===== config.mk =====
export PLATFORM = asap7
export DESIGN_NAME = tff_updown_counter
export DESIGN_NICKNAME = d
export VERILOG_FILES = /design/src/rtl/tff_pkg.sv /design/src/rtl/tff_cell.sv /design/src/rtl/tff_updown_counter.sv
export SDC_FILE = /design/constraint.sdc
export NUM_CORES = 1
export LEC_CHECK = 0
export ABC_CLOCK_PERIOD_IN_PS = 170
export BUFFER_PORTS_ARGS = -buffer_cell BUFx2_ASAP7_75t_R
export CORE_MARGIN = 2.5
export CORE_UTILIZATION = 47
export CORNER = BC
export DETAILED_ROUTE_END_ITERATION = 10
export GPL_ROUTABILITY_DRIVEN = 0
export PLACE_DENSITY = 0.76
export SLEW_MARGIN = 10
export SYNTH_ARGS = -nofsm -noshare
export SYNTH_HDL_FRONTEND = slang
export SYNTH_SLANG_ARGS = --single-unit

===== constraint.sdc =====
# times in ps, capacitances in fF
create_clock -name clk -period 170 [get_ports clk]
set_input_delay 0 -clock clk [delete_from_list [all_inputs] [get_ports clk]]
set_output_delay 0 -clock clk [all_outputs]
set_load 10 [all_outputs]

===== src/rtl/tff_pkg.sv =====
// Shared definitions for the toggle-flip-flop up/down counter:
// direction encodings and the toggle-enable vector computation.
package tff_pkg;

    localparam logic DIR_UP = 1'b1;
    localparam logic DIR_DN = 1'b0;

    localparam int MAX_WIDTH = 32;

    // Bit i toggles when counting and every lower bit is 1 (up) or 0 (down).
    // Bit 0 toggles whenever counting. Callers zero-extend q to MAX_WIDTH and
    // keep only their low WIDTH bits of the result.
    function automatic logic [MAX_WIDTH-1:0] toggle_vec(
        input logic [MAX_WIDTH-1:0] q,
        input logic                 up_dn,
        input logic                 en
    );
        logic [MAX_WIDTH-1:0] t;
        logic                 run;
        t   = '0;
        run = en;
        for (int i = 0; i < MAX_WIDTH; i++) begin
            t[i] = run;
            run  = run & ((up_dn == DIR_UP) ? q[i] : ~q[i]);
        end
        return t;
    endfunction

endpackage


===== src/rtl/tff_cell.sv =====
// Single T flip-flop cell: async active-low reset to a supplied value,
// synchronous clear and load, otherwise toggles when toggle=1.
module tff_cell (
    input  logic clk,
    input  logic reset,
    input  logic rst_val,
    input  logic clear,
    input  logic load,
    input  logic load_bit,
    input  logic toggle,
    output logic q
);

    // Priority: reset (async) > clear > load > toggle > hold.
    always_ff @(posedge clk or negedge reset) begin
        if (!reset) begin
            q <= rst_val;
        end else if (clear) begin
            q <= 1'b0;
        end else if (load) begin
            q <= load_bit;
        end else if (toggle) begin
            q <= ~q;
        end
    end

endmodule


===== src/rtl/tff_updown_counter.sv =====
// WIDTH-bit up/down counter built from T flip-flop cells.
// tc is combinational terminal count; wrap is a registered one-cycle pulse
// after a counting edge taken while tc=1.
// Optional feature: define TFF_CNT_SATURATE_EN to add the sat_mode input,
// which makes the counter stop at all-ones (up) or zero (down).
module tff_updown_counter
    import tff_pkg::*;
#(
    parameter int               WIDTH   = 8,
    parameter logic [WIDTH-1:0] RST_VAL = '0
) (
    input  logic             clk,
    input  logic             reset,
`ifdef TFF_CNT_SATURATE_EN
    input  logic             sat_mode,
`endif
    input  logic             clear,
    input  logic             load,
    input  logic [WIDTH-1:0] load_val,
    input  logic             en,
    input  logic             up_dn,
    output logic [WIDTH-1:0] q,
    output logic             tc,
    output logic             wrap
);

    logic [MAX_WIDTH-1:0] q_ext;
    logic [WIDTH-1:0]     toggle;
    logic                 at_ones;
    logic                 at_zero;
    logic                 sat_hold;
    logic                 count_en;

    // Terminal detection, saturation gating and toggle-enable generation.
    always_comb begin
        at_ones = &q;
        at_zero = ~|q;
        tc      = en & ((up_dn == DIR_DN) ? at_zero : at_ones);
`ifdef TFF_CNT_SATURATE_EN
        sat_hold = sat_mode & tc;
`else
        sat_hold = 1'b0;
`endif
        count_en = en & ~sat_hold;
        q_ext    = MAX_WIDTH'(q);
        toggle   = WIDTH'(toggle_vec(q_ext, up_dn, count_en));
    end

    // One T flip-flop per count bit.
    for (genvar i = 0; i < WIDTH; i++) begin : g_cell
        tff_cell u_cell (
            .clk      (clk),
            .reset    (reset),
            .rst_val  (RST_VAL[i]),
            .clear    (clear),
            .load     (load),
            .load_bit (load_val[i]),
            .toggle   (toggle[i]),
            .q        (q[i])
        );
    end

    // Wrap pulse: only a real counting step from a terminal value; clear,
    // load and saturation all suppress it.
    always_ff @(posedge clk or negedge reset) begin
        if (!reset) begin
            wrap <= 1'b0;
        end else begin
            wrap <= tc & ~clear & ~load & ~sat_hold;
        end
    end

endmodule


===== asap7_excerpts/config.mk =====
# Some lines of asap7/config.mk
# The design's config.mk overrides what is set with ?=.
export DONT_USE_CELLS          = *x1p*_ASAP7* *xp*_ASAP7*
export DONT_USE_CELLS          += SDF* ICG*
export MIN_ROUTING_LAYER       ?= M2
export MIN_CLK_ROUTING_LAYER   ?= M4
export MAX_ROUTING_LAYER       ?= M7

===== asap7_excerpts/tech.lef =====
# Some lines of asap7/lef/asap7_tech_1x_201209.lef
LAYER M1
  TYPE ROUTING ;
  DIRECTION VERTICAL ;
  PITCH 0.036 ;
  WIDTH 0.018 ;
END M1
LAYER M2
  TYPE ROUTING ;
  DIRECTION HORIZONTAL ;
  WIDTH 0.018 ;
  PITCH 0.045 0.036 ;
END M2
LAYER M3
  TYPE ROUTING ;
  DIRECTION VERTICAL ;
  PITCH 0.036 ;
  WIDTH 0.018 ;
END M3
LAYER M4
  TYPE ROUTING ;
  DIRECTION HORIZONTAL ;
  PITCH 0.048 ;
  WIDTH 0.024 ;
END M4
LAYER M5
  TYPE ROUTING ;
  DIRECTION VERTICAL ;
  PITCH 0.048 ;
  WIDTH 0.024 ;
END M5
LAYER M6
  TYPE ROUTING ;
  DIRECTION HORIZONTAL ;
  PITCH 0.064 ;
  WIDTH 0.032 ;
END M6
LAYER M7
  TYPE ROUTING ;
  DIRECTION VERTICAL ;
  PITCH 0.064 ;
  WIDTH 0.032 ;
  TYPE ROUTING ;
  DIRECTION VERTICAL ;
END M7
# Some lines of asap7/lef/asap7sc7p5t_28_R_1x_220121a.lef
SITE asap7sc7p5t
  CLASS CORE ;
  SIZE 0.054 BY 0.270 ;
END asap7sc7p5t

===== asap7_excerpts/setRC.tcl =====
# Some lines of asap7/setRC.tcl
# Resistance in kohm and capacitance in fF, per um of wire. Final timing uses extracted values instead.
set_layer_rc -layer M2 -resistance 4.62311E-02 -capacitance 1.84542E-01
set_layer_rc -layer M3 -resistance 3.63251E-02 -capacitance 1.53955E-01
set_layer_rc -layer M4 -resistance 2.03083E-02 -capacitance 1.89434E-01
set_layer_rc -layer M5 -resistance 1.93005E-02 -capacitance 1.71593E-01
set_layer_rc -layer M6 -resistance 1.18619E-02 -capacitance 1.76146E-01
set_layer_rc -layer M7 -resistance 1.25311E-02 -capacitance 1.47030E-01
set_wire_rc -signal -resistance 3.23151E-02 -capacitance 1.73323E-01
set_wire_rc -clock -resistance 5.13971E-02 -capacitance 1.44549E-01

===== asap7_excerpts/cells.lib =====
/* Excerpt of the cell library that the flow read, with its values unchanged. Cells: for some kinds
   of gate, the type with the most instances after synthesis of run 1. Some cells of the worst setup
   path after layout of run 1 are included. Some of that path's arcs have their delay table, in
   full. Of an arc's conditions, only those that set its delay on the path are kept. Further tables
   are examples, with their first few index points only. All files have the units and conditions of
   the first. Everything else is left out. */
/* asap7/lib/NLDM/asap7sc7p5t_INVBUF_RVT_FF_nldm_220122.lib.gz */
library (asap7sc7p5t_INVBUF_RVT_FF_nldm_211120) {
  delay_model : table_lookup;
  capacitive_load_unit (1,ff);
  leakage_power_unit : "1pW";
  time_unit : "1ps";
  voltage_unit : "1V";
  nom_temperature : 0;
  nom_voltage : 0.77;
  operating_conditions (PVT_0P77V_0C) {
    process : 1;
    temperature : 0;
    voltage : 0.77;
  }
  power_lut_template (power_template_7x7_x1) {
    variable_1 : input_transition_time;
    variable_2 : total_output_net_capacitance;
  }
  cell (BUFx2_ASAP7_75t_R) {
    area : 0.0729;
    leakage_power () {
      value : 86.9786;
    }
    pin (Y) {
      direction : output;
      function : "A";
      internal_power () {
        related_pin : "A";
        rise_power (power_template_7x7_x1) {
          index_1 ("5, 10");
          index_2 ("1.44, 2.88");
          values ( \
            "0.225307, 0.235589", \
            "0.218563, 0.227516" \
          );
        }
      }
    }
    pin (A) {
      direction : input;
      capacitance : 0.577042;
      rise_capacitance : 0.577042;
      fall_capacitance : 0.576706;
    }
  }
  cell (INVx1_ASAP7_75t_R) {
    area : 0.04374;
    leakage_power () {
      value : 32.6162;
    }
    pin (Y) {
      direction : output;
      function : "!A";
    }
    pin (A) {
      direction : input;
      capacitance : 0.683716;
      rise_capacitance : 0.683678;
      fall_capacitance : 0.683716;
    }
  }
}
/* asap7/lib/NLDM/asap7sc7p5t_OA_RVT_FF_nldm_211120.lib.gz */
library (asap7sc7p5t_OA_RVT_FF_nldm_211120) {
  lu_table_template (delay_template_7x7_x1) {
    variable_1 : input_net_transition;
    variable_2 : total_output_net_capacitance;
  }
  cell (OA211x2_ASAP7_75t_R) {
    area : 0.11664;
    pin (Y) {
      direction : output;
      function : "(A1 * B * C) + (A2 * B * C)";
      timing () {
        related_pin : "B";
        timing_sense : positive_unate;
        timing_type : combinational;
        when : "(A1 * !A2 * C)";
        cell_rise (delay_template_7x7_x1) {
          index_1 ("5, 10, 20, 40, 80, 160, 320");
          index_2 ("1.44, 2.88, 5.76, 11.52, 23.04, 46.08, 92.16");
          values ( \
            "19.9853, 22.859, 27.6357, 35.9594, 51.4934, 81.8854, 142.439", \
            "21.0047, 23.8775, 28.6563, 36.9866, 52.5196, 82.9174, 143.468", \
            "23.1398, 26.0131, 30.7879, 39.1017, 54.6335, 85.0333, 145.587", \
            "26.4805, 29.3783, 34.2161, 42.6223, 58.17, 88.5883, 149.136", \
            "31.1731, 34.1676, 39.0616, 47.5133, 63.1819, 93.7542, 154.264", \
            "36.3598, 39.571, 44.6272, 53.0895, 68.7343, 99.3143, 159.993", \
            "40.5788, 44.1709, 49.7275, 58.5501, 74.2858, 104.497, 165.414" \
          );
        }
      }
    }
    pin (A1) {
      direction : input;
      capacitance : 0.541166;
      rise_capacitance : 0.536639;
      fall_capacitance : 0.541166;
    }
    pin (A2) {
      direction : input;
      capacitance : 0.570419;
      rise_capacitance : 0.570067;
      fall_capacitance : 0.570419;
    }
    pin (B) {
      direction : input;
      capacitance : 0.437017;
      rise_capacitance : 0.437017;
      fall_capacitance : 0.430291;
    }
    pin (C) {
      direction : input;
      capacitance : 0.447261;
      rise_capacitance : 0.447261;
      fall_capacitance : 0.439142;
    }
  }
}
/* asap7/lib/NLDM/asap7sc7p5t_SIMPLE_RVT_FF_nldm_211120.lib.gz */
library (asap7sc7p5t_SIMPLE_RVT_FF_nldm_250407) {
  lu_table_template (delay_template_7x7) {
    variable_1 : input_net_transition;
    variable_2 : total_output_net_capacitance;
  }
  cell (AND2x4_ASAP7_75t_R) {
    area : 0.1458;
    pin (Y) {
      direction : output;
      function : "(A * B)";
      timing () {
        related_pin : "B";
        timing_sense : positive_unate;
        timing_type : combinational;
        cell_rise (delay_template_7x7) {
          index_1 ("5, 10, 20, 40, 80, 160, 320");
          index_2 ("2.88, 5.76, 11.52, 23.04, 46.08, 92.16, 184.32");
          values ( \
            "14.0492, 16.5452, 20.8609, 28.7808, 44.1583, 74.7182, 135.736", \
            "15.5063, 17.9984, 22.314, 30.2444, 45.6274, 76.1916, 137.231", \
            "18.0845, 20.5913, 24.9055, 32.8447, 48.2361, 78.8027, 139.829", \
            "21.4356, 23.9774, 28.3677, 36.4382, 51.8432, 82.4045, 143.436", \
            "25.8018, 28.368, 32.7724, 40.7737, 56.2754, 86.9663, 148", \
            "31.0228, 33.8, 38.2879, 46.2863, 61.7711, 92.3017, 153.415", \
            "36.722, 39.8837, 44.7788, 52.8986, 68.2832, 98.8478, 159.849" \
          );
        }
      }
    }
    pin (A) {
      direction : input;
      capacitance : 1.12829;
      rise_capacitance : 1.12829;
      fall_capacitance : 1.10568;
    }
    pin (B) {
      direction : input;
      capacitance : 1.0873;
      rise_capacitance : 1.08537;
      fall_capacitance : 1.0873;
    }
  }
  cell (AND3x1_ASAP7_75t_R) {
    area : 0.08748;
    cell_leakage_power : 64.4823;
    leakage_power () {
      value : 64.4823;
    }
    pin (Y) {
      direction : output;
      function : "(A * B * C)";
    }
    pin (A) {
      direction : input;
      capacitance : 0.653322;
      rise_capacitance : 0.652422;
      fall_capacitance : 0.653322;
    }
    pin (B) {
      direction : input;
      capacitance : 0.612447;
      rise_capacitance : 0.612447;
      fall_capacitance : 0.601276;
    }
    pin (C) {
      direction : input;
      capacitance : 0.645417;
      rise_capacitance : 0.645417;
      fall_capacitance : 0.633478;
    }
  }
  cell (OR2x2_ASAP7_75t_R) {
    area : 0.08748;
    pin (Y) {
      direction : output;
      function : "(A) + (B)";
      timing () {
        related_pin : "B";
        timing_sense : positive_unate;
        timing_type : combinational;
        cell_rise (delay_template_7x7) {
          index_1 ("5, 10, 20, 40, 80, 160, 320");
          index_2 ("1.44, 2.88, 5.76, 11.52, 23.04, 46.08, 92.16");
          values ( \
            "13.5232, 15.8733, 20.0137, 27.7897, 43.0677, 73.4896, 134.273", \
            "15.043, 17.3886, 21.5341, 29.3215, 44.5975, 75.0388, 135.819", \
            "17.8193, 20.1622, 24.3099, 32.0981, 47.3896, 77.8063, 138.588", \
            "21.6832, 24.0893, 28.3038, 36.1642, 51.4196, 81.8846, 142.66", \
            "26.7702, 29.2902, 33.576, 41.4152, 56.7025, 87.1543, 147.935", \
            "33.2783, 36.071, 40.5396, 48.4281, 63.6392, 94.0728, 154.962", \
            "41.3801, 44.5787, 49.4787, 57.5926, 72.8219, 103.213, 164.019" \
          );
        }
      }
    }
    pin (A) {
      direction : input;
      capacitance : 0.574119;
      rise_capacitance : 0.561511;
      fall_capacitance : 0.574119;
    }
    pin (B) {
      direction : input;
      capacitance : 0.572042;
      rise_capacitance : 0.572042;
      fall_capacitance : 0.571471;
    }
  }
}
/* asap7/lib/NLDM/asap7sc7p5t_SEQ_RVT_FF_nldm_220123.lib */
library (asap7sc7p5t_SEQ_RVT_FF_nldm_220123) {
  power_lut_template (passive_power_template_7x1) {
    variable_1 : input_transition_time;
  }
  cell (DFFASRHQNx1_ASAP7_75t_R) {
    area : 0.37908;
    leakage_power () {
      value : 190.671;
    }
    pin (QN) {
      direction : output;
      function : "IQN";
    }
    pin (CLK) {
      direction : input;
      capacitance : 0.503152;
      rise_capacitance : 0.503152;
      fall_capacitance : 0.502958;
      internal_power () {
        when : "(!D * !RESETN * !SETN * !QN)";
        rise_power (passive_power_template_7x1) {
          index_1 ("5, 10");
          values ( \
            "0.3345, 0.32966" \
          );
        }
      }
    }
    pin (D) {
      direction : input;
      capacitance : 0.623429;
      rise_capacitance : 0.623429;
      fall_capacitance : 0.620511;
    }
    pin (RESETN) {
      direction : input;
      capacitance : 0.802909;
      rise_capacitance : 0.802909;
      fall_capacitance : 0.800303;
    }
    pin (SETN) {
      direction : input;
      capacitance : 1.16446;
      rise_capacitance : 1.16211;
      fall_capacitance : 1.16446;
    }
    ff (IQN,IQNN) {
      clear : "!SETN";
      clocked_on : "CLK";
      next_state : "!D";
      preset : "!RESETN";
    }
  }
}

After elaboration in Yosys (flattened, before gate mapping)
Cells that the tools add are included.
W data, S select, Z words.
{"block": "word_totals", "wordCells": 72, "input_bits": 14, "regBits": 9}
{"block": "classes", "bitwise_logic": 20, "n_reduce_logical": 11, "mux": 32}
{"operator": "$mux W1", "count": 32}
{"operator": "$reduce_bool A3 Y1", "count": 8}
{"operator": "$and A1 B1 Y1", "count": 10}
{"operator": "$not A1 Y1", "count": 10}
{"operator": "$reduce_and A8 Y1", "count": 1}
{"operator": "$reduce_or A8 Y1", "count": 1}
{"operator": "$logic_not A1 Y1", "count": 1}

Depth between registers and ports, before layout
Gate-level depths: netlist of run 1.
{"block": "depth", "ltp_word": 12, "mapped_depth": 7}

Worst setup path after synthesis of run 1
Ideal clock, no wire load.
{"block": "synth_path", "kind": "flip-flop to flip-flop", "startpoint": "register g_cell[0].u_cell.q", "endpoint": "register g_cell[5].u_cell.q", "setup_ps": 14.9, "t_required_ps": 155.1, "t_arrival_ps": 162.7, "path_slack_ps": -7.6, "path_stages_with_launch": 7, "path_cell_list": "DFFASRHQNx1 -> XOR2x2 -> AND2x4 -> OA211x2 -> BUFx6f -> OR2x2 -> AO32x1"}
{"block": "synth_via", "elab_chain_cells": 8}
{"element": "start: declaration", "line": "tff_cell.sv:11", "source": "output logic q"}
{"element": "start signal: assignment", "line": "tff_cell.sv:17", "source": "q <= rst_val;"}
{"element": "start signal: assignment", "line": "tff_cell.sv:21", "source": "q <= load_bit;"}
{"element": "start signal: assignment", "line": "tff_cell.sv:23", "source": "q <= ~q;"}
{"element": "$not A1 Y1", "line": "tff_pkg.sv:24", "source": "run = run & ((up_dn == DIR_UP) ? q[i] : ~q[i]);"}
{"element": "$mux W1 (*)", "line": "tff_pkg.sv:24"}
{"element": "$and A1 B1 Y1 (*) (5 in a row)", "line": "tff_pkg.sv:24"}
{"element": "$reduce_bool A3 Y1 (no line) (*)"}
{"element": "end signal: assignment", "line": "tff_cell.sv:17"}
{"element": "end signal: assignment", "line": "tff_cell.sv:21"}
{"element": "end signal: assignment", "line": "tff_cell.sv:23"}
{"element": "end: declaration", "line": "tff_cell.sv:11"}
Every way passes the cells marked *; elsewhere a longest branch is shown, timed or not.
A chain may end at the register's enable or synchronous reset.

Final worst setup path of run 1
{"block": "layout_path", "startpoint": "register g_cell[0].u_cell.q", "endpoint": "register g_cell[6].u_cell.q"}
{"block": "layout_via", "elab_chain_cells": 9}
{"element": "$not A1 Y1", "line": "tff_pkg.sv:24"}
{"element": "$mux W1 (*)", "line": "tff_pkg.sv:24"}
{"element": "$and A1 B1 Y1 (*) (6 in a row)", "line": "tff_pkg.sv:24"}
{"element": "$reduce_bool A3 Y1 (no line) (*)"}
{"element": "end signal: assignment", "line": "tff_cell.sv:17"}
{"element": "end signal: assignment", "line": "tff_cell.sv:21"}
{"element": "end signal: assignment", "line": "tff_cell.sv:23"}
{"element": "end: declaration", "line": "tff_cell.sv:11"}
Marked as above.

Use of the excerpt's cells after synthesis of run 1
{"cell": "INVx1", "count": 13, "area_um2": 0.569}
{"cell": "BUFx2", "count": 11, "area_um2": 0.802}
{"cell": "DFFASRHQNx1", "count": 9, "area_um2": 3.412}
{"cell": "AND3x1", "count": 6, "area_um2": 0.525}
{"cell": "OR2x2", "count": 4, "area_um2": 0.350}
{"cell": "OA211x2", "count": 3, "area_um2": 0.350}
{"cell": "AND2x4", "count": 1, "area_um2": 0.146}
{"cell": "types not in the excerpt (18)", "count": 50, "area_um2": 5.555}
{"cell": "total", "count": 97, "area_um2": 11.708}

Cell delays on the worst setup path of the routed design of run 1
Loads are pin plus wire capacitance. Wire resistance can move a delay away from a plain table lookup.
{"block": "layout_launch", "kind": "flip-flop to flip-flop", "launch_clock_arrival_ps": 28.8}
{"cell": "DFFASRHQNx1", "pins": "CLK->QN", "edges": "rise->fall", "wire_delay_in_ps": 0.0, "input_transition_ps": 14.3, "fanout": 2, "load_fF": 1.64, "arc_delay_ps": 44.0}
{"cell": "BUFx3", "pins": "A->Y", "edges": "fall->fall", "wire_delay_in_ps": 0.1, "input_transition_ps": 20.3, "fanout": 1, "load_fF": 1.08, "arc_delay_ps": 16.5}
{"cell": "XOR2x2", "pins": "A->Y", "edges": "fall->rise", "wire_delay_in_ps": 0.1, "input_transition_ps": 5.6, "fanout": 2, "load_fF": 2.02, "arc_delay_ps": 24.6}
{"cell": "AND2x4", "pins": "B->Y", "edges": "rise->rise", "wire_delay_in_ps": 0.2, "input_transition_ps": 11.1, "fanout": 2, "load_fF": 1.49, "arc_delay_ps": 14.5}
{"cell": "OA211x2", "pins": "B->Y", "edges": "rise->rise", "wire_delay_in_ps": 0.2, "input_transition_ps": 6.4, "fanout": 7, "load_fF": 7.45, "arc_delay_ps": 29.7}
{"cell": "OR2x2", "pins": "B->Y", "edges": "rise->rise", "wire_delay_in_ps": 1.5, "input_transition_ps": 29.4, "fanout": 2, "load_fF": 1.08, "arc_delay_ps": 19.0}
{"cell": "AO32x1", "pins": "A2->Y", "edges": "rise->rise", "wire_delay_in_ps": 0.1, "input_transition_ps": 7.3, "fanout": 1, "load_fF": 0.81, "arc_delay_ps": 17.6}
{"block": "layout_path_end", "t_arrival_ps": 197.0, "t_required_ps": 185.4, "path_slack_ps": -11.6}

==> flow_summary.json, run 1 <==
{
  "status": "finished, violations left",
  "violations": "setup timing",
  "portBuffers": 23,
  "max_stage_delay_ps": 44,
  "synthAdderAreaFrac_pct": 0,
  "ioPinCount": 24,
  "ys_seq_area_share_pct": 29.1,
  "period_minus_slack_ps": 182,
  "synth-simple-area-share_pct": 24.2,
  "design_area_um2": 15.3,
  "slew_violations": 0,
  "rsz0062_at_grt": "true",
  "synth_comb_area_leader": "simple AND/OR/NAND/NOR gates",
  "end_kind": "flip-flop",
  "grt_pass1_vias": 948,
  "synth_area_per_cell_um2": 0.121,
  "routed_via_density": 5.79,
  "wl_per_cell_um": 1.67,
  "drt_pass1_iterations": 2,
  "max_cap_viol_count": 0,
  "cp_max_fo": 7,
  "mostFrequentLayoutCells": "30 x BUFx2, 13 x INVx1, 11 x BUFx3",
  "die-area_um2": 99.8,
  "die_y_um": 9.99,
  "synth_compound_area_share_pct": 22.5,
  "min_path_type": "in -> reg",
  "postRouteAntennaNets": 0,
  "final.setup.tns_ps": -43.0,
  "drive_gt1_share_pct": 49.3,
  "place_hpwl_um": 220,
  "yosys_warnings": 1,
  "clk_pin_slew_ps": 14,
  "synth_xor_area_share_pct": 9.59,
  "grt_usage_pct": 3.46,
  "arrival_ps": 197,
  "synth-seq-cells": 9,
  "nFillCells": 133,
  "coreArea_um2": 22.6,
  "holdCritStartpoint": "load",
  "cts-htree-levels": 1,
  "syn2layout_area_growth_pct": 30.3,
  "drc": 0,
  "root_buffer": "BUFx2",
  "cp-startpoint": "g_cell[0].u_cell.q$_DFFE_PN0P_",
  "critical_path.cell_chain": "BUFx3, XOR2x2, AND2x4, OA211x2, OR2x2, AO32x1",
  "overflow": 0,
  "vias": 972,
  "ff2ff_path_depth": 6,
  "fin_crit_sh_pct": 107,
  "leakagePower_nw": 8.58,
  "num_antenna_cells": 0,
  "setup_slack_ps": -11.6,
  "critPathRequiredTime_ps": 185,
  "synth_cells": 97,
  "fin_skew_ps": 1.55,
  "rows": 17,
  "wl_um": 280,
  "fp.dieW_um": 9.99,
  "dpl-instance-area_um2": 14.2,
  "cts.path.max_buffers": 2,
  "relSlewSlack_pct": 83.7,
  "floorplan.initialDensity_pct": 51.9,
  "cts_buffers": 3,
  "setup_viol": 5,
  "final_common_cell": "BUFx2",
  "ff2ff_setup_slack_ps": -12,
  "max_freq_mhz": 5510,
  "hold_path_depth": 2,
  "crit_slowest_cell": "DFFASRHQNx1",
  "cts_tree": "done",
  "synth_cell_types": 25,
  "vdd_drop_max_v": 0.00671,
  "clk_latency_ps": 29,
  "grt_pass1_wl_um": 451,
  "final_util_pct": 67.6,
  "layout.nets": 149,
  "cp-start-kind": "flip-flop",
  "crit_type": "reg -> reg",
  "grt_max_degree": 12,
  "hold_violations": 0,
  "worstMarginPinSlew_ps": 52.3,
  "power.density_nw_per_um2": 18300,
  "drt_first_iter_violations": 20,
  "r2r_start": "g_cell[0].u_cell.q$_DFFE_PN0P_",
  "hold_end": "g_cell[2].u_cell.q$_DFFE_PN0P_",
  "clock-sinks": 9,
  "reg2reg_to": "g_cell[6].u_cell.q$_DFFE_PN0P_",
  "syn_area_um2": 11.7
}
final cells by class:
class / instances / area, um2 / area share [%]
clock buffer: 4 / 0.292 / 1.91
inverter: 13 / 0.569 / 3.73
multi-input combinational: 61 / 6.59 / 43.2
sequential: 9 / 3.41 / 22.4
tap: 34 / 0.991 / 6.50
tie: 9 / 0.394 / 2.58
timing repair buffer: 38 / 3.00 / 19.7
cell usage after synthesis, drive strengths merged:
| cell type | instances | area share [%] |
|---|---|---|
| BUF | 13 | 9.3 |
| INV | 13 | 4.9 |
| DFFASRHQN | 9 | 29 |
| AND2 | 6 | 5.0 |
| AND3 | 6 | 4.5 |
| AO21 | 6 | 4.5 |
| OR3 | 5 | 3.7 |
| AO32 | 4 | 4.0 |
| AOI21 | 4 | 4.0 |
| OA21 | 4 | 3.5 |
| OR2 | 4 | 3.0 |
| XOR2 | 4 | 5.5 |
| AND4 | 3 | 2.6 |
| OA211 | 3 | 3.0 |
| XNOR2 | 3 | 4.1 |
| NAND2 | 2 | 1.5 |
| OR4 | 2 | 1.7 |
| AO22 | 1 | 1.1 |
| AOI211 | 1 | 1.5 |
| NOR2 | 1 | 0.75 |
| NOR3 | 1 | 1.4 |
| OAI21 | 1 | 1.0 |
| TIEHI | 1 | 0.37 |
cell families after synthesis:
kind of cell              Yosys count
and+or+nand+nor                    30
xor gates and xnor gates            7
AOI/OAI and AO/OA                  24
DFF                                 9
other                               1
buffers and inverters              26
stage by stage:
step                cells  power (mW)  setup WS (ps)  hold slack (ps)
CTS                   168       0.279          -8.98             1.11
global placement      155       0.209           4.06             4.83
floorplan             105       0.190          -7.61            -16.9
finish                168       0.279          -11.6            0.852
global route          168       0.287          -14.7             1.34
detailed placement    155       0.210           2.41             4.88
critical path: cells and delay by family (launching register included):
kind	cells	cell delay, ps
flip-flops	1	44
buffers and inverters	1	17
AND/OR/NAND/NOR	2	34
XOR/XNOR	1	25
AO/OA/AOI/OAI	2	47
flip-flops by register name, summed over array words and instances, names as in the netlist:
name,flops
g_cell.u_cell.q,8
wrap,1
report_power, final:
group	switching [mW]	internal [mW]	total [mW]
clock network	0.0298	0.0311	0.0610
registers	0.00902	0.0656	0.0746
logic	0.0764	0.0669	0.143
timing repair:
| action | 4_1_cts | 5_1_grt |
|---|---|---|
| pin swaps | 3 | 3 |
| resized for setup | 3 | 0 |
| hold buffers | 4 | 0 |
| gates cloned | 0 | 0 |
| setup buffers | 5 | 0 |
| endpoints found under the setup margin | 2 | 6 |
| hold endpoints to repair | 10 | 0 |
worst max-delay path by stage:
stage | endpoint | slack [ps] | cells past startpoint
global route | tc | -15 | 5
detailed placement | g_cell[6].u_cell.q$_DFFE_PN0P_ | 2 | 5
floorplan | g_cell[5].u_cell.q$_DFFE_PN0P_ | -8 | 6
global placement | g_cell[6].u_cell.q$_DFFE_PN0P_ | 4 | 5
CTS | tc | -9 | 6
finish | g_cell[6].u_cell.q$_DFFE_PN0P_ | -12 | 6
layer usage:
metal  vias up  GRT usage (%)  routed length (um)  part of all wire [%]
M7           -              0                   0                     0
M6           0              0                   0                     0
M5           0           1.31                  10                   3.6
M4          11           1.87                  39                    14
M3          64           7.15                 138                    49
M2         510           6.43                  91                    33
M1         387              -                   -                     -
No activity file was read; power rests on OpenSTA's default activity.
==> run 2: changes to the inputs <==
ABC_CLOCK_PERIOD_IN_PS = 160   (was 170)
CORE_ASPECT_RATIO = 0.7   (was not set)
clock period = 160 ps   (was 170 ps; I/O delays follow)
==> run 2 against run 1 <==
  * The run still ends with setup timing unresolved
  * Register-to-register slack got worse by 11 ps
  * Sequential cell count unchanged
  * Total power increased by 11%
  * Count of clock-buffer cells in the layout unchanged
==> flow_summary.json, run 2 (synthesis gave the netlist of run 1 again) <==
{
  "final_util_pct": 71.0,
  "portBuffers": 23,
  "vias": 1033,
  "grt_usage_pct": 3.74,
  "drc": 0,
  "drt_pass1_iterations": 2,
  "reg_top3": "g_cell.u_cell.q (8), wrap (1)",
  "setup_slack_ps": -23.5,
  "place_hpwl_um": 251,
  "rows": 14,
  "cts_tree": "done",
  "status": "finished, violations left",
  "cp_max_fo": 3,
  "max_stage_delay_ps": 45,
  "use_m2_pct": 7.68,
  "whs_ps": 0.530,
  "postRouteAntennaNets": 0,
  "nFillCells": 129,
  "reg2reg_to": "g_cell[5].u_cell.q$_DFFE_PN0P_",
  "layout.nets": 157,
  "final_common_cell": "BUFx2",
  "relSlewSlack_pct": 83.6,
  "fin_skew_ps": 1.26,
  "worstMarginPinSlew_ps": 52.6,
  "min_path_type": "in -> reg",
  "cts-htree-levels": 1,
  "mostFrequentLayoutCells": "29 x BUFx2, 20 x BUFx3, 12 x INVx1",
  "final.setup.tns_ps": -113,
  "power.density_nw_per_um2": 19600,
  "num_antenna_cells": 0,
  "ioPinCount": 24,
  "grt_pass1_wl_um": 481,
  "cts.path.max_buffers": 2,
  "end_kind": "primary output",
  "grt_max_degree": 12,
  "fp.dieW_um": 11.0,
  "die_y_um": 9.18,
  "vdd_drop_max_v": 0.00842,
  "dp_slack_ps": -8.24,
  "clk_latency_ps": 29,
  "total_power_mw": 0.310,
  "drive_gt1_share_pct": 52.8,
  "cp-start-kind": "flip-flop",
  "wl_per_cell_um": 1.85,
  "overflow": 0,
  "wl_um": 315,
  "root_buffer": "BUFx2",
  "coreArea_um2": 22.2,
  "crit_slowest_cell": "DFFASRHQNx1",
  "worstSetupEndpoint": "tc",
  "hold_violations": 0,
  "top_register": "g_cell.u_cell.q",
  "crit_type": "reg -> out",
  "setup_viol": 8,
  "cp-startpoint": "g_cell[2].u_cell.q$_DFFE_PN0P_",
  "critPathRequiredTime_ps": 160,
  "cp_num_cells": 6,
  "arrival_ps": 183,
  "clock-sinks": 9,
  "clk_pin_slew_ps": 14,
  "violations": "setup timing",
  "ff2ff_path_depth": 6,
  "max_freq_mhz": 5450,
  "syn2layout_area_growth_pct": 35.0,
  "period_minus_slack_ps": 183,
  "leakagePower_nw": 9.31,
  "max_cap_viol_count": 0,
  "grt.busiest_layer": "M2",
  "die-area_um2": 101,
  "fin_crit_sh_pct": 115,
  "grt_pass1_vias": 982,
  "cp_top_family": "simple AND/OR/NAND/NOR gates",
  "ff2ff_setup_slack_ps": -23,
  "r2r_start": "g_cell[0].u_cell.q$_DFFE_PN0P_",
  "slew_violations": 0,
  "grtUsagem3_pct": 6.67,
  "largest_register_ffs": 8,
  "cp.buffers_inverters": 3,
  "drt_first_iter_violations": 27,
  "gr-usage-m4_pct": 2.72,
  "routed_via_density": 6.08,
  "critical_path.cell_chain": "BUFx3, OR3x1, OR4x1, INVx1, OA21x2, BUFx6f",
  "rsz0062_at_grt": "true",
  "cts_buffers": 3,
  "floorplan.initialDensity_pct": 52.6
}
[run 2: changes by cell type in the layout (fill, tap and decap cells not counted)]
cell,before,now
BUFx2,30,29
INVx2,0,1
BUFx3,11,20
INVx1,13,12
[run 2: worst min-delay path by stage]
stage | start | end | slack, ps | cells past startpoint
after floorplan | reset | g_cell[0].u_cell.q$_DFFE_PN0P_ | -17 | 0
after detailed placement | reset | g_cell[3].u_cell.q$_DFFE_PN0P_ | 5 | 1
after global routing | load_val[6] | g_cell[6].u_cell.q$_DFFE_PN0P_ | -0.2 | 3
after global placement | reset | g_cell[3].u_cell.q$_DFFE_PN0P_ | 5 | 1
final | load_val[6] | g_cell[6].u_cell.q$_DFFE_PN0P_ | 0.5 | 3
after CTS | load_val[6] | g_cell[6].u_cell.q$_DFFE_PN0P_ | 0.3 | 3
[run 2: timing repair]
action                     CTS  global route
gates resized for setup      3             1
pin swaps                    6             6
setup endpoints to repair    7             8
gates cloned                 0             0
hold endpoints to repair     9             0
setup buffers                5             2
hold buffers                 3             0
[run 2: metrics by stage]
step,instances,instance area (um2)
global route,170,15.8
floorplan,105,12.1
global placement,156,14.6
finish,170,15.8
CTS,168,15.6
detailed placement,156,14.6
[run 2: worst register-to-register path, delay by kind of cell, from the launching register on]
family          cells  stage delay (ps)
flops               1               44
xor+xnor            1               26
buf+inv             1               17
compound gates      2               48
simple gates        2               35
[run 2: final cells by class]
type	instances	area, um2	area share, %
Tie cell	9	0.394	2.49
Sequential cell	9	3.41	21.6
Timing Repair Buffer	46	3.72	23.5
Tap cell	28	0.816	5.17
Clock buffer	4	0.292	1.85
Multi-Input combinational cell	61	6.59	41.7
Inverter	13	0.583	3.69
[run 2: where the power goes]
part	total, mW	internal [mW]	switching [mW]
registers	0.0789	0.0697	0.00923
clock network	0.0654	0.0331	0.0323
logic	0.166	0.0801	0.0858
total	0.310	0.183	0.127
[run 2: metal layers]
metal / share of wire, % / wire, um
M7: 0 / 0
M5: 4.1 / 13
M3: 43 / 135
M4: 15 / 47
M2: 37 / 118
M6: 0 / 0
==> run 3: changes to the inputs <==
CORE_ASPECT_RATIO = not set   (was 0.7)
CORE_MARGIN = not set   (was 2.5)
CORE_UTILIZATION = not set   (was 47)
PLACE_DENSITY = not set   (was 0.76)
SYNTH_HIERARCHICAL = 1   (was not set)
SYNTH_MINIMUM_KEEP_SIZE = 0   (was not set)
==> run 3 against run 2 <==
  * The run now fails in synthesis (1_2_yosys)
==> flow_summary.json, run 3 <==
{
  "status": "stopped before the end",
  "haltStage": "synthesis (1_2_yosys)",
  "first-error": "ERROR: Found 8 problems in 'check -assert'.",
  "synth-seq-cells": 1,
  "ys_seq_area_share_pct": 5.57,
  "synth_cell_types": 20,
  "synth_top_area_share_pct": 13.7,
  "synth_flop_cell": "DFFASRHQNx1",
  "yosys_area_um2": 6.81,
  "synth_area_leaders": "AOI21x1 14%, OR3x2 12%, NAND2x1 10%",
  "yosys_warnings": 0,
  "synthTopCellsByCount": "8 x AOI21x1, 8 x NAND2x1, 8 x OR2x2, 8 x OR3x2, 6 x NOR2x1",
  "synth_top_cell_by_area": "AOI21x1",
  "ys_cells": 69,
  "synthArstFlopShare_pct": 100
}
-- run 3: cell count changes after synthesis, sizes merged, moves of 5 or more --
cell | before | now
BUF | 13 | 1
INV | 13 | 4
DFFASRHQN | 9 | 1
NAND2 | 2 | 8
NOR2 | 1 | 6
-- run 3: logic make-up after synthesis --
logic type	count (synthesis)	synth area share (%)
compound gates	16	26.1
xor+xnor	1	2.36
buf+inv	5	4.71
flops	1	5.57
other cells	2	1.28
simple gates	44	60.0
